[src/rtl/port_fifo_responder.sv]
// Port-bus responder exposing a TX FIFO, an RX FIFO and status/count registers
// at three consecutive port addresses, with valid/ready on the external side.
module port_fifo_responder #(
   parameter int unsigned              WORD_SIZE  = 16,
   parameter logic [WORD_SIZE-1:0]     BASE_ADDR  = 16'h0010,
   parameter int unsigned              DEPTH_LOG2 = 3
) (
   input  logic                 clk,
   input  logic                 reset,
   input  logic [WORD_SIZE-1:0] portaddr,
   input  logic [WORD_SIZE-1:0] portval,
   input  logic                 portget,
   input  logic                 portset,
   output logic [WORD_SIZE-1:0] portout,
   output logic [WORD_SIZE-1:0] tx_data,
   output logic                 tx_valid,
   input  logic                 tx_ready,
   input  logic [WORD_SIZE-1:0] rx_data,
   input  logic                 rx_valid,
   output logic                 rx_ready
);

   localparam int unsigned DEPTH = 1 << DEPTH_LOG2;
   localparam logic [WORD_SIZE-1:0]  STAT_ADDR = BASE_ADDR + WORD_SIZE'(1);
   localparam logic [WORD_SIZE-1:0]  CNT_ADDR  = BASE_ADDR + WORD_SIZE'(2);
   localparam logic [DEPTH_LOG2:0]   FULL_CNT  = {1'b1, {DEPTH_LOG2{1'b0}}};
   localparam logic [DEPTH_LOG2:0]   CNT_ONE   = {{DEPTH_LOG2{1'b0}}, 1'b1};
   localparam logic [DEPTH_LOG2-1:0] PTR_ONE   = {{(DEPTH_LOG2-1){1'b0}}, 1'b1};

   logic [WORD_SIZE-1:0]  tx_mem [DEPTH];
   logic [WORD_SIZE-1:0]  rx_mem [DEPTH];
   logic [DEPTH_LOG2-1:0] tx_wptr_q, tx_rptr_q, rx_wptr_q, rx_rptr_q;
   logic [DEPTH_LOG2:0]   tx_count_q, tx_count_d, rx_count_q, rx_count_d;
   logic                  tx_ovf_q, tx_ovf_d, rx_unf_q, rx_unf_d;
   logic [WORD_SIZE-1:0]  portout_q, rd_word, status_word, count_word;

   logic sel_data, sel_stat, sel_cnt, rd_hit;
   logic tx_full, tx_empty, rx_full, rx_empty;
   logic tx_push, tx_pop, rx_push, rx_pop;

   assign sel_data = (portaddr == BASE_ADDR);
   assign sel_stat = (portaddr == STAT_ADDR);
   assign sel_cnt  = (portaddr == CNT_ADDR);
   assign rd_hit   = portget & (sel_data | sel_stat | sel_cnt);

   assign tx_full  = (tx_count_q == FULL_CNT);
   assign tx_empty = (tx_count_q == '0);
   assign rx_full  = (rx_count_q == FULL_CNT);
   assign rx_empty = (rx_count_q == '0);

   // Full/empty are taken from pre-edge counts, so a same-cycle pop never rescues a push.
   assign tx_push = portset & sel_data & ~tx_full;
   assign tx_pop  = tx_valid & tx_ready;
   assign rx_push = rx_valid & rx_ready;
   assign rx_pop  = portget & sel_data & ~rx_empty;

   assign tx_valid = ~tx_empty;
   assign tx_data  = tx_mem[tx_rptr_q];
   assign rx_ready = ~rx_full;
   assign portout  = portout_q;

   always_comb begin
      tx_count_d = tx_count_q;
      if (tx_push && !tx_pop) tx_count_d = tx_count_q + CNT_ONE;
      if (!tx_push && tx_pop) tx_count_d = tx_count_q - CNT_ONE;
      rx_count_d = rx_count_q;
      if (rx_push && !rx_pop) rx_count_d = rx_count_q + CNT_ONE;
      if (!rx_push && rx_pop) rx_count_d = rx_count_q - CNT_ONE;
   end

   // Set beats a same-cycle write-1-to-clear.
   always_comb begin
      tx_ovf_d = tx_ovf_q;
      rx_unf_d = rx_unf_q;
      if (portset && sel_stat && portval[4]) tx_ovf_d = 1'b0;
      if (portset && sel_stat && portval[5]) rx_unf_d = 1'b0;
      if (portset && sel_data && tx_full)    tx_ovf_d = 1'b1;
      if (portget && sel_data && rx_empty)   rx_unf_d = 1'b1;
   end

   always_comb begin
      status_word    = '0;
      status_word[0] = tx_full;
      status_word[1] = tx_empty;
      status_word[2] = rx_full;
      status_word[3] = rx_empty;
      status_word[4] = tx_ovf_q;
      status_word[5] = rx_unf_q;
      count_word     = '0;
      count_word[DEPTH_LOG2:0]       = tx_count_q;
      count_word[8 +: DEPTH_LOG2+1]  = rx_count_q;
      rd_word = '0;
      if (sel_data && !rx_empty) rd_word = rx_mem[rx_rptr_q];
      if (sel_stat)              rd_word = status_word;
      if (sel_cnt)               rd_word = count_word;
   end

   always_ff @(posedge clk or posedge reset) begin
      if (reset) begin
         tx_wptr_q  <= '0;
         tx_rptr_q  <= '0;
         rx_wptr_q  <= '0;
         rx_rptr_q  <= '0;
         tx_count_q <= '0;
         rx_count_q <= '0;
         tx_ovf_q   <= 1'b0;
         rx_unf_q   <= 1'b0;
         portout_q  <= '0;
      end else begin
         if (tx_push) tx_wptr_q <= tx_wptr_q + PTR_ONE;
         if (tx_pop)  tx_rptr_q <= tx_rptr_q + PTR_ONE;
         if (rx_push) rx_wptr_q <= rx_wptr_q + PTR_ONE;
         if (rx_pop)  rx_rptr_q <= rx_rptr_q + PTR_ONE;
         tx_count_q <= tx_count_d;
         rx_count_q <= rx_count_d;
         tx_ovf_q   <= tx_ovf_d;
         rx_unf_q   <= rx_unf_d;
         if (rd_hit) portout_q <= rd_word;
      end
   end

   always_ff @(posedge clk) begin
      if (tx_push) tx_mem[tx_wptr_q] <= portval;
      if (rx_push) rx_mem[rx_wptr_q] <= rx_data;
   end

endmodule

[config.mk]
export PLATFORM = ihp-sg13g2
export DESIGN_NAME = port_fifo_responder
export DESIGN_NICKNAME = d
export VERILOG_FILES = /design/src/rtl/port_fifo_responder.sv
export SDC_FILE = /design/constraint.sdc
export NUM_CORES = 1
export LEC_CHECK = 0
export ABC_AREA = 1
export BUFFER_PORTS_ARGS = -buffer_cell sg13g2_buf_2
export CORE_ASPECT_RATIO = 0.75
export CORE_UTILIZATION = 27
export DETAILED_ROUTE_END_ITERATION = 7
export PLACE_DENSITY_LB_ADDON = 0.08
export SLEW_MARGIN = 20
export SYNTH_ARGS = -nofsm -noshare
export SYNTH_HDL_FRONTEND = slang
export SYNTH_SLANG_ARGS = --single-unit
[constraint.sdc]
create_clock -name clk -period 2.4 [get_ports clk]
set_clock_uncertainty 0.2 [all_clocks]
set_input_delay 0.48 -clock clk [delete_from_list [all_inputs] [get_ports clk]]
set_output_delay 0.48 -clock clk [all_outputs]
set_load 0.1 [all_outputs]
==> flow_metrics.py, run 1 <==
metrics = {
    "cells_and_area": {
        "area_growth_pct": 24.5,
        "stdcell_count": 1921,
        "regArea_um2": 14400,
        "multi_input_area_um2": 8660,
        "nFillCells": 5855,
        "fin_nets": 1973,
        "final_util": 0.343,
        "drive_gt1_frac": 0.119,
        "antenna_cells": 0,
    },
    "timing": {
        "fmax_ghz": 0.448,
        "setup_viol": 0,
        "hold_viol": 0,
        "setup_ws_ns": 0.170,
        "rsz0062_at_grt": "false",
        "period_needed_ns": 2.23,
        "worstMarginPinSlew_ns": 0.621,
        "drv_fanout": 0,
        "maxSlewViolCount": 0,
        "hold_ws_ns": 0.0840,
        "slew_headroom": 0.753,
        "post-route-period-util": 0.929,
    },
    "setup_path": {
        "critPathMaxFanout": 7,
        "reg2reg_slack_ns": 0.40,
        "reg2regPathDepth": 9,
        "crit_required_ns": 1.72,
        "worstPathArrival_ns": 1.55,
        "critPathKind": "flop to output pin",
        "regToRegStartpoint": "rx_count_q[2]$_DFFE_PP0P_",
        "crit_path_start": "tx_rptr_q[0]$_DFFE_PP0P_",
        "end_kind": "output pin",
        "r2r_end": "rx_mem[1][8]$_DFFE_PP_",
        "endpoint": "tx_data[2]",
        "setup.worst_path.start_class": "flop",
    },
    "synth": {
        "synthTopCellsByArea": "dfrbpq_1 (58%), o21ai_1 (9.3%), nand2_1 (6.4%), a21oi_1 (4.6%), nor2_1 (3.0%)",
        "synth_flop_cell": "dfrbpq_1",
        "syn_inst": 1455,
        "yosys.cell_types.count": 29,
        "synthesis.area_per_instance_um2": 16.9,
        "synthTopCellsByCount": "dfrbpq_1 (294), o21ai_1 (253), nand2_1 (219)",
        "ys.warnings.count": 1,
        "synth_top_area_frac": 0.584,
        "ys_seq_area_frac": 0.584,
        "yosysTopAreaCell": "dfrbpq_1",
        "syn-cell-area_um2": 24700,
        "ys_ff_latch": 294,
        "synth_most_common_cell": "dfrbpq_1",
    },
    "status": {
        "status": "finished clean",
    },
    "power": {
        "p_total_mw": 16.7,
        "cellPowerDensity_nw_per_um2": 545,
        "ir_drop_mv": 8.22,
        "p_leak_nw": 3830,
    },
    "detailed_routing": {
        "wl_per_cell_um": 30.0,
        "drt-initial-drc-count": 376,
        "postRouteAntennaNets": 0,
        "viasPerCell": 5.65,
        "vias": 10862,
        "routed_wl_mm": 57.5,
        "drc": 0,
        "firstDrtPassIters": 4,
    },
    "cts": {
        "clk_pin_slew_worst_paths_ns": 0.03,
        "cts_root_buffer": "buf_16",
        "clk_latency_ns": 0.27,
        "h-tree-depth": 3,
        "clock_sinks": 294,
        "cts_buffer_depth": 3,
        "cts_tree": "built",
        "cts_inserted_buffers": 46,
    },
    "flow_run": {
        "max_cap_viol_count": 0,
    },
    "floorplan": {
        "fp.dieW_um": 384,
        "taps": 0,
        "coreArea_um2": 89600,
        "pin_count": 88,
        "die-area_um2": 114000,
        "start_util": 0.275,
        "die_y_um": 297,
        "rows": 68,
    },
    "placed_design": {
        "routabilityCongestion": 0.447,
        "dp_slack_ns": -0.00375,
        "dpl.hpwl_mm": 44.1,
        "io_buffers": 87,
        "dp.cells": 1871,
    },
    "grt": {
        "overflow": 0,
        "grt_antenna_before_repair": 0,
        "grt.total_usage": 0.0658,
        "grt_pass1_vias": 11506,
        "grt_max_degree": 9,
        "grt_pass1_wl_mm": 85.6,
    },
    "hold_path": {
        "hp-start": "tx_mem[6][8]$_DFFE_PP_",
        "min_path_type": "flop to flop",
    },
}
==> registers in the layout (all words and copies together), names as in the netlist <==
signal      count
portout        16
tx_mem        128
tx_count_q      4
tx_wptr_q       3
tx_ovf_q        1
tx_rptr_q       3
rx_unf_q        1
rx_rptr_q       3
rx_mem        128
rx_wptr_q       3
rx_count_q      4
==> worst min path at each step <==
stage / end / slack [ns] / cells past startpoint
floorplan: tx_mem[0][13]$_DFFE_PP_ / 0.07 / 2
global placement: tx_mem[0][2]$_DFFE_PP_ / 0.08 / 2
detailed placement: tx_mem[1][9]$_DFFE_PP_ / 0.08 / 2
CTS: tx_mem[1][9]$_DFFE_PP_ / 0.09 / 2
global route: tx_mem[7][12]$_DFFE_PP_ / 0.1 / 2
finish: tx_mem[6][8]$_DFFE_PP_ / 0.08 / 2
==> metal layers <==
layer   vias up  GRT usage  wire, µm
Metal1     5844          -         -
Metal2     4938      0.136     27200
Metal3       78      0.126     29600
Metal4        2    0.00125       735
Metal5        -          0        21
==> layout make-up <==
| cell class | instances | area share |
|---|---|---|
| inverters | 124 | 0.0224 |
| flip-flops and latches | 294 | 0.469 |
| repair buffers | 259 | 0.0932 |
| clock inverters | 1 | 0.000236 |
| tie cells | 256 | 0.0605 |
| multi-input cells | 938 | 0.282 |
| clock buffers | 49 | 0.0724 |
==> cells by family after synthesis <==
kind of cell | count (synthesis) | synth area share
flops | 294 | 0.584
other cells | 1 | 0.000294
xor+xnor | 19 | 0.0112
buf+inv | 222 | 0.0645
mux | 15 | 0.0110
compound gates | 479 | 0.191
simple gates | 425 | 0.138
==> metrics by stage <==
stage          setup TNS (ns)  area, µm²
2_1_floorplan               0      26500
5_1_grt                     0      30700
6_report                    0      30700
3_5_place_dp         -0.00984      28400
4_1_cts                     0      30700
3_3_place_gp                0      28400
==> what timing repair did <==
| action | CTS | global route |
|---|---|---|
| hold buffers | 0 | 0 |
| endpoints found under the setup margin | 12 | 12 |
| resized for setup | 4 | 9 |
| pin swaps | 1 | 3 |
| setup buffers | 0 | 0 |
==> worst max-delay path, cell delays in order, from the launching register on <==
cell and delay [ns]:
dfrbpq_2 0.25, nand2_1 0.16, inv_4 0.09, buf_2 0.14
buf_1 0.14, a221oi_1 0.13, a22oi_1 0.21, buf_16 0.15
==> power breakdown <==
group,total (mW),internal [mW],switching (mW)
Combinational,3.63,1.49,2.14
Sequential,8.54,8.16,0.379
Clock,4.55,2.97,1.58
Total,16.7,12.6,4.10
==> placed cells by master (no fill, tap or decap) <==
| cell type | Yosys | final |
|---|---|---|
| dfrbpq_1 | 294 | 293 |
| tiehi | 1 | 256 |
| o21ai_1 | 253 | 253 |
| nand2_1 | 219 | 219 |
| a21oi_1 | 126 | 125 |
| buf_1 | 79 | 124 |
| inv_1 | 123 | 121 |
| buf_2 | 11 | 102 |
| nor2_1 | 101 | 101 |
| buf_16 | 3 | 65 |
| a221oi_1 | 47 | 47 |
| a22oi_1 | 45 | 45 |
| nand2_2 | 24 | 24 |
| nand3_1 | 22 | 22 |
| xnor2_1 | 19 | 19 |
| nand2b_1 | 18 | 18 |
| mux2_1 | 15 | 15 |
| nor2b_1 | 14 | 14 |
| buf_4 | 2 | 10 |
| a21o_1 | 8 | 8 |
| nor2_2 | 7 | 7 |
| nor3_2 | 7 | 7 |
| buf_8 | 3 | 7 |
| nor3_1 | 5 | 5 |
| nor4_1 | 4 | 4 |
| inv_4 | 1 | 2 |
| and2_1 | 2 | 2 |
| inv_2 | 0 | 2 |
| nor2b_2 | 1 | 1 |
| a21oi_2 | 0 | 1 |
| nand4_1 | 1 | 1 |
| dfrbpq_2 | 0 | 1 |
Note: power is estimated with default switching activity, not from simulation.
==> inputs of run 2 (changes only) <==
Settings changed: PLACE_DENSITY_LB_ADDON 0.08 to 0.12.
==> flow_metrics.py, run 2 (synthesized netlist as in run 1, its figures left out) <==
metrics = {
    "grt": {
        "grt.total_usage": 0.0644,
        "grt_max_degree": 9,
        "grt_pass1_wl_mm": 84.3,
        "grt_pass1_vias": 11522,
        "overflow": 0,
        "grt_antenna_before_repair": 0,
    },
    "setup_path": {
        "critPathMaxFanout": 8,
        "crit_required_ns": 1.72,
        "worstPathArrival_ns": 1.52,
        "regToRegStartpoint": "tx_count_q[2]$_DFFE_PP0P_",
        "reg2regPathDepth": 13,
        "crit_top_cell": "buf_2",
        "critPathKind": "flop to output pin",
        "r2r_end": "tx_count_q[3]$_DFFE_PP0P_",
        "reg2reg_slack_ns": 0.59,
        "end_kind": "output pin",
        "setup.worst_path.start_class": "flop",
        "path_cells": "inv_2 > nor2_1 > buf_2 > buf_2 > a21o_1 > a221oi_1 > a21oi_1 > buf_16",
        "crit_slowest_cell": "dfrbpq_2",
        "max_stage_delay_ns": 0.23,
    },
    "timing": {
        "setup_viol": 0,
        "drv_fanout": 0,
        "hold_viol": 0,
        "period_needed_ns": 2.20,
        "worstMarginPinSlew_ns": 0.467,
        "fmax_ghz": 0.454,
        "rsz0062_at_grt": "false",
        "post-route-period-util": 0.918,
        "slew_headroom": 0.814,
        "maxSlewViolCount": 0,
        "tns_ns": 0,
    },
    "cts": {
        "clk_pin_slew_worst_paths_ns": 0.02,
        "clock_sinks": 294,
        "cts_setup_buffers": 0,
        "cts_tree": "built",
        "h-tree-depth": 3,
        "cts_root_buffer": "buf_16",
        "clk_latency_ns": 0.28,
        "cts_inserted_buffers": 46,
        "cts_buffer_depth": 3,
    },
    "floorplan": {
        "coreArea_um2": 89600,
        "fp.dieW_um": 384,
        "die-area_um2": 114000,
        "die_y_um": 297,
        "start_util": 0.275,
        "pin_count": 88,
        "rows": 68,
        "taps": 0,
    },
    "hold_path": {
        "hp-start": "tx_mem[5][13]$_DFFE_PP_",
        "min_path_type": "flop to flop",
        "min_to": "tx_mem[5][13]$_DFFE_PP_",
        "worstHoldPathCells": 2,
    },
    "power": {
        "p_leak_nw": 3850,
        "ir_drop_mv": 7.82,
        "cellPowerDensity_nw_per_um2": 545,
        "p_total_mw": 16.6,
    },
    "detailed_routing": {
        "firstDrtPassIters": 4,
        "drt-initial-drc-count": 364,
        "wl_per_cell_um": 29.3,
        "routed_wl_mm": 56.1,
        "drc": 0,
        "vias": 10748,
        "viasPerCell": 5.62,
        "postRouteAntennaNets": 0,
    },
    "cells_and_area": {
        "most-common-layout-cells": "dfrbpq_1 (291), tiehi (256), o21ai_1 (253)",
        "antenna_cells": 0,
        "drive_gt1_frac": 0.119,
        "fin_nets": 1965,
        "nFillCells": 5819,
        "area_growth_pct": 23.9,
        "final_common_cell": "dfrbpq_1",
    },
    "status": {
        "status": "finished clean",
    },
    "placed_design": {
        "routabilityCongestion": 0.447,
        "dpl.hpwl_mm": 43.4,
        "io_buffers": 87,
    },
    "flow_run": {
        "max_cap_viol_count": 0,
    },
}
==> run 2: routing by layer <==
metal	vias to the layer above	global-route usage	wire (µm)	part of all wire
Metal5	-	0	0	0
Metal4	0	0	338	0.0060
Metal3	68	0.122	28500	0.51
Metal2	4865	0.136	27300	0.49
Metal1	5815	-	-	-
==> run 2: area by class of cell <==
cell class	count	area, µm²	area share
Sequential cell	294	14400	0.472
Clock buffer	49	2220	0.0728
Timing Repair Buffer	251	2700	0.0884
Multi-Input combinational cell	938	8660	0.284
Tie cell	256	1860	0.0608
Inverter	124	686	0.0225
Clock inverter	1	7.26	0.000238
==> run 2: worst max-delay path by stage <==
| stage | start | to | slack [ns] |
|---|---|---|---|
| 2_1_floorplan | tx_rptr_q[0]$_DFFE_PP0P_ | tx_data[1] | 0.24 |
| 3_3_place_gp | portaddr[8] | tx_mem[0][6]$_DFFE_PP_ | 0.16 |
| 3_5_place_dp | portaddr[12] | tx_mem[5][9]$_DFFE_PP_ | 0.14 |
| 4_1_cts | tx_rptr_q[1]$_DFFE_PP0P_ | tx_data[1] | 0.004 |
| 5_1_grt | tx_rptr_q[0]$_DFFE_PP0P_ | tx_data[13] | 0.01 |
| 6_report | tx_rptr_q[1]$_DFFE_PP0P_ | tx_data[10] | 0.20 |
==> run 2: what timing repair did <==
item | in CTS | in global routing
gates cloned | 0 | 0
pin swaps | 2 | 2
hold endpoints to repair | 0 | 0
gates resized for setup | 12 | 8
endpoints found under the setup margin | 12 | 12
hold buffers | 0 | 0
==> run 2: critical path, delay by kind of cell (launching register included) <==
kind,cells,cell delay [ns]
buffers and inverters,4,0.54
AOI/OAI and AO/OA,3,0.38
DFF,1,0.23
and+or+nand+nor,1,0.10
==> run 2: stage by stage <==
step           hold slack [ns]  cell area, µm²  setup WS (ns)  utilization  cells
6_report                0.0859           30500          0.197        0.341   1913
5_1_grt                 0.0975           30500         0.0146        0.341   1913
4_1_cts                 0.0869           30500        0.00395        0.341   1913
3_5_place_dp            0.0789           28300          0.138        0.316   1863
3_3_place_gp            0.0756           28300          0.164        0.316   1863
2_1_floorplan           0.0657           26500          0.244            -   1710
==> run 2: power by group <==
group | switching, mW | internal [mW]
logic | 2.11 | 1.45
clock network | 1.56 | 2.97
registers | 0.383 | 8.17
==> inputs of run 3 (changes only) <==
Settings changed: ABC_AREA 1 to unset, CTS_BUF_LIST set to sg13g2_buf_4, REMOVE_ABC_BUFFERS set to 1.
==> flow_metrics.py, run 3 <==
metrics = {
    "cts": {
        "cts_root_buffer": "buf_4",
        "cts_tree": "built",
        "cts_setup_buffers": 0,
        "clk_latency_ns": 0.44,
        "clk_pin_slew_worst_paths_ns": 0.05,
        "cts_buffer_depth": 3,
        "h-tree-depth": 3,
        "clock_sinks": 294,
        "cts_inserted_buffers": 65,
    },
    "detailed_routing": {
        "wl_metal3_mm": 25.3,
        "firstDrtPassIters": 4,
        "routed_wl_mm": 48.9,
        "wl_metal2_mm": 23.5,
        "wl_per_cell_um": 34.7,
        "wl_metal4_um": 31,
        "drc": 0,
        "vias": 8113,
        "drt-initial-drc-count": 258,
        "postRouteAntennaNets": 0,
        "viasPerCell": 5.76,
    },
    "cells_and_area": {
        "drive_gt1_frac": 0.143,
        "most-common-layout-cells": "dfrbpq_1 (292), mux2_1 (285), tiehi (256)",
        "fin_area_um2": 29100,
        "fin_nets": 1434,
        "final_common_cell": "dfrbpq_1",
        "final_util": 0.317,
        "area_growth_pct": 15.7,
        "antenna_cells": 0,
    },
    "timing": {
        "fmax_ghz": 0.452,
        "worstMarginPinSlew_ns": 0.524,
        "drv_fanout": 0,
        "post-route-period-util": 0.921,
        "maxSlewViolCount": 0,
        "hold_viol": 0,
        "period_needed_ns": 2.21,
        "slew_headroom": 0.791,
        "tns_ns": 0,
        "rsz0062_at_grt": "false",
        "setup_viol": 0,
    },
    "setup_path": {
        "end_kind": "output pin",
        "crit_top_cell": "buf_2",
        "worstPathArrival_ns": 1.53,
        "critPathKind": "flop to output pin",
        "crit_family": "buffers and inverters",
        "crit_buf_inv": 2,
        "reg2regPathDepth": 7,
        "reg2reg_slack_ns": 0.54,
        "critPathMaxFanout": 8,
        "setup.worst_path.start_class": "flop",
        "max_stage_delay_ns": 0.31,
        "regToRegStartpoint": "rx_count_q[1]$_DFFE_PP0P_",
        "crit_required_ns": 1.72,
        "crit_slowest_cell": "dfrbpq_2",
        "r2r_end": "rx_mem[2][4]$_DFFE_PP_",
        "path_cells": "buf_2 > mux4_1 > mux2_1 > buf_2",
    },
    "synth": {
        "yosys.cell_types.count": 31,
        "synth_flop_cell": "dfrbpq_1",
        "ys_seq_area_frac": 0.573,
        "yosysTopAreaCell": "dfrbpq_1",
        "synth_most_common_cell": "dfrbpq_1",
        "synthTopCellsByArea": "dfrbpq_1 (57%), mux2_1 (21%), mux4_1 (9.7%), buf_1 (2.3%), o21ai_1 (0.83%)",
        "ys.warnings.count": 1,
        "ys_ff_latch": 294,
        "synthMuxAreaShare": 0.303,
        "syn-cell-area_um2": 25200,
        "synthTopCellsByCount": "dfrbpq_1 (294), mux2_1 (285), buf_1 (79)",
        "synth_top_area_frac": 0.573,
        "synth-simple-area-share": 0.0496,
        "synth_compound_area_frac": 0.0234,
        "synth_comb_area_leader": "multiplexers",
        "syn_inst": 977,
        "synthesis.area_per_instance_um2": 25.7,
        "synth_xor_area_frac": 0.00866,
    },
    "hold_path": {
        "min_path_type": "input port to flop",
        "min_to": "rx_mem[2][6]$_DFFE_PP_",
        "hp-start": "rx_data[6]",
        "worstHoldPathCells": 2,
    },
    "power": {
        "p_leak_nw": 4070,
        "ir_drop_mv": 6.48,
        "cellPowerDensity_nw_per_um2": 474,
        "p_total_mw": 13.8,
    },
    "floorplan": {
        "die-area_um2": 116000,
        "die_y_um": 299,
        "pin_count": 88,
        "taps": 0,
        "coreArea_um2": 91800,
        "fp.dieW_um": 387,
        "rows": 69,
        "start_util": 0.274,
    },
    "placed_design": {
        "dpl.hpwl_mm": 35.7,
        "routabilityCongestion": 0.445,
        "placed_area_um2": 27900,
        "io_buffers": 87,
    },
    "grt": {
        "grt_max_degree": 9,
        "grt_antenna_before_repair": 0,
        "grt_pass1_wl_mm": 73.1,
        "grt_pass1_vias": 9422,
        "overflow": 0,
        "grt.total_usage": 0.0559,
    },
    "status": {
        "status": "finished clean",
    },
    "flow_run": {
        "max_cap_viol_count": 0,
    },
}
==> run 3: cell types whose count changed after synthesis, sizes merged, moves of 7 or more <==
| cell | delta |
|---|---|
| and2 | +7 |
| a22oi | -41 |
| mux4 | +64 |
| a221oi | -39 |
| nand4 | +9 |
| nand2b | -12 |
| inv | -105 |
| o21ai | -230 |
| nand2 | -221 |
| buf | +14 |
| nor2 | -90 |
| a21oi | -110 |
| mux2 | +270 |
==> run 3: timing repair <==
action / CTS / global route
hold endpoints to repair: 0 / 2
gates resized for setup: 2 / 6
hold buffers: 0 / 2
endpoints found under the setup margin: 12 / 15
==> run 3: worst reg2reg max path, stage by stage (launching register included) <==
cell	delay, ns
dfrbpq_1	0.27
nor3_2	0.10
a21oi_1	0.09
buf_1	0.19
nand2b_1	0.13
nor3_1	0.32
buf_2	0.25
mux2_1	0.19
==> run 3: per-stage QoR <==
stage | setup slack [ns] | hold WS, ns | cells
6_report | 0.189 | 0.0875 | 1409
5_1_grt | 0.000525 | 0.00231 | 1409
4_1_cts | 0.0146 | 0.0143 | 1407
3_5_place_dp | 0.142 | 0.0817 | 1311
3_3_place_gp | 0.144 | 0.0775 | 1311
2_1_floorplan | -0.179 | 0.0674 | 1120
==> run 3: area by class of cell <==
cell class                      instances  area, µm²
Inverter                               19        103
Clock inverter                         31        191
Sequential cell                       294      14400
Tie cell                              256       1860
Fill cell                            5854      62700
Multi-Input combinational cell        551       9660
Timing Repair Buffer                  193       1930
Clock buffer                           65        943
==> run 3: power by group <==
group | total (mW) | switching, mW | internal, mW
Combinational | 2.79 | 0.991 | 1.80
Clock | 2.32 | 1.28 | 1.04
Sequential | 8.68 | 0.469 | 8.22
==> run 3: routing by layer <==
layer | share of wire | track usage | up-vias
Metal1 | - | - | 4426
Metal2 | 0.48 | 0.115 | 3667
Metal3 | 0.52 | 0.108 | 20
Metal4 | 0.00063 | 0 | 0
Metal5 | 0 | 0 | -
==> run 3: cell families (layout without fill, tap and decap cells) <==
logic type | count (synthesis) | in the layout
buffers and inverters | 131 | 308
multiplexers | 349 | 349
other | 1 | 256
AO/OA/AOI/OAI | 57 | 57
XOR/XNOR | 15 | 15
AND/OR/NAND/NOR | 130 | 130
flip-flops | 294 | 294
==> run 3: worst max path at each step <==
stage	from	endpoint	slack [ns]	cells after the start
2_1_floorplan	portaddr[10]	tx_mem[7][0]$_DFFE_PP_	-0.18	5
3_3_place_gp	portaddr[10]	portout[8]$_DFFE_PP0P_	0.14	7
3_5_place_dp	portaddr[14]	tx_mem[1][7]$_DFFE_PP_	0.14	8
4_1_cts	tx_rptr_q[1]$_DFFE_PP0P_	tx_data[2]	0.01	4
5_1_grt	tx_rptr_q[0]$_DFFE_PP0P_	tx_data[11]	0.0005	4
6_report	tx_rptr_q[0]$_DFFE_PP0P_	tx_data[11]	0.19	4
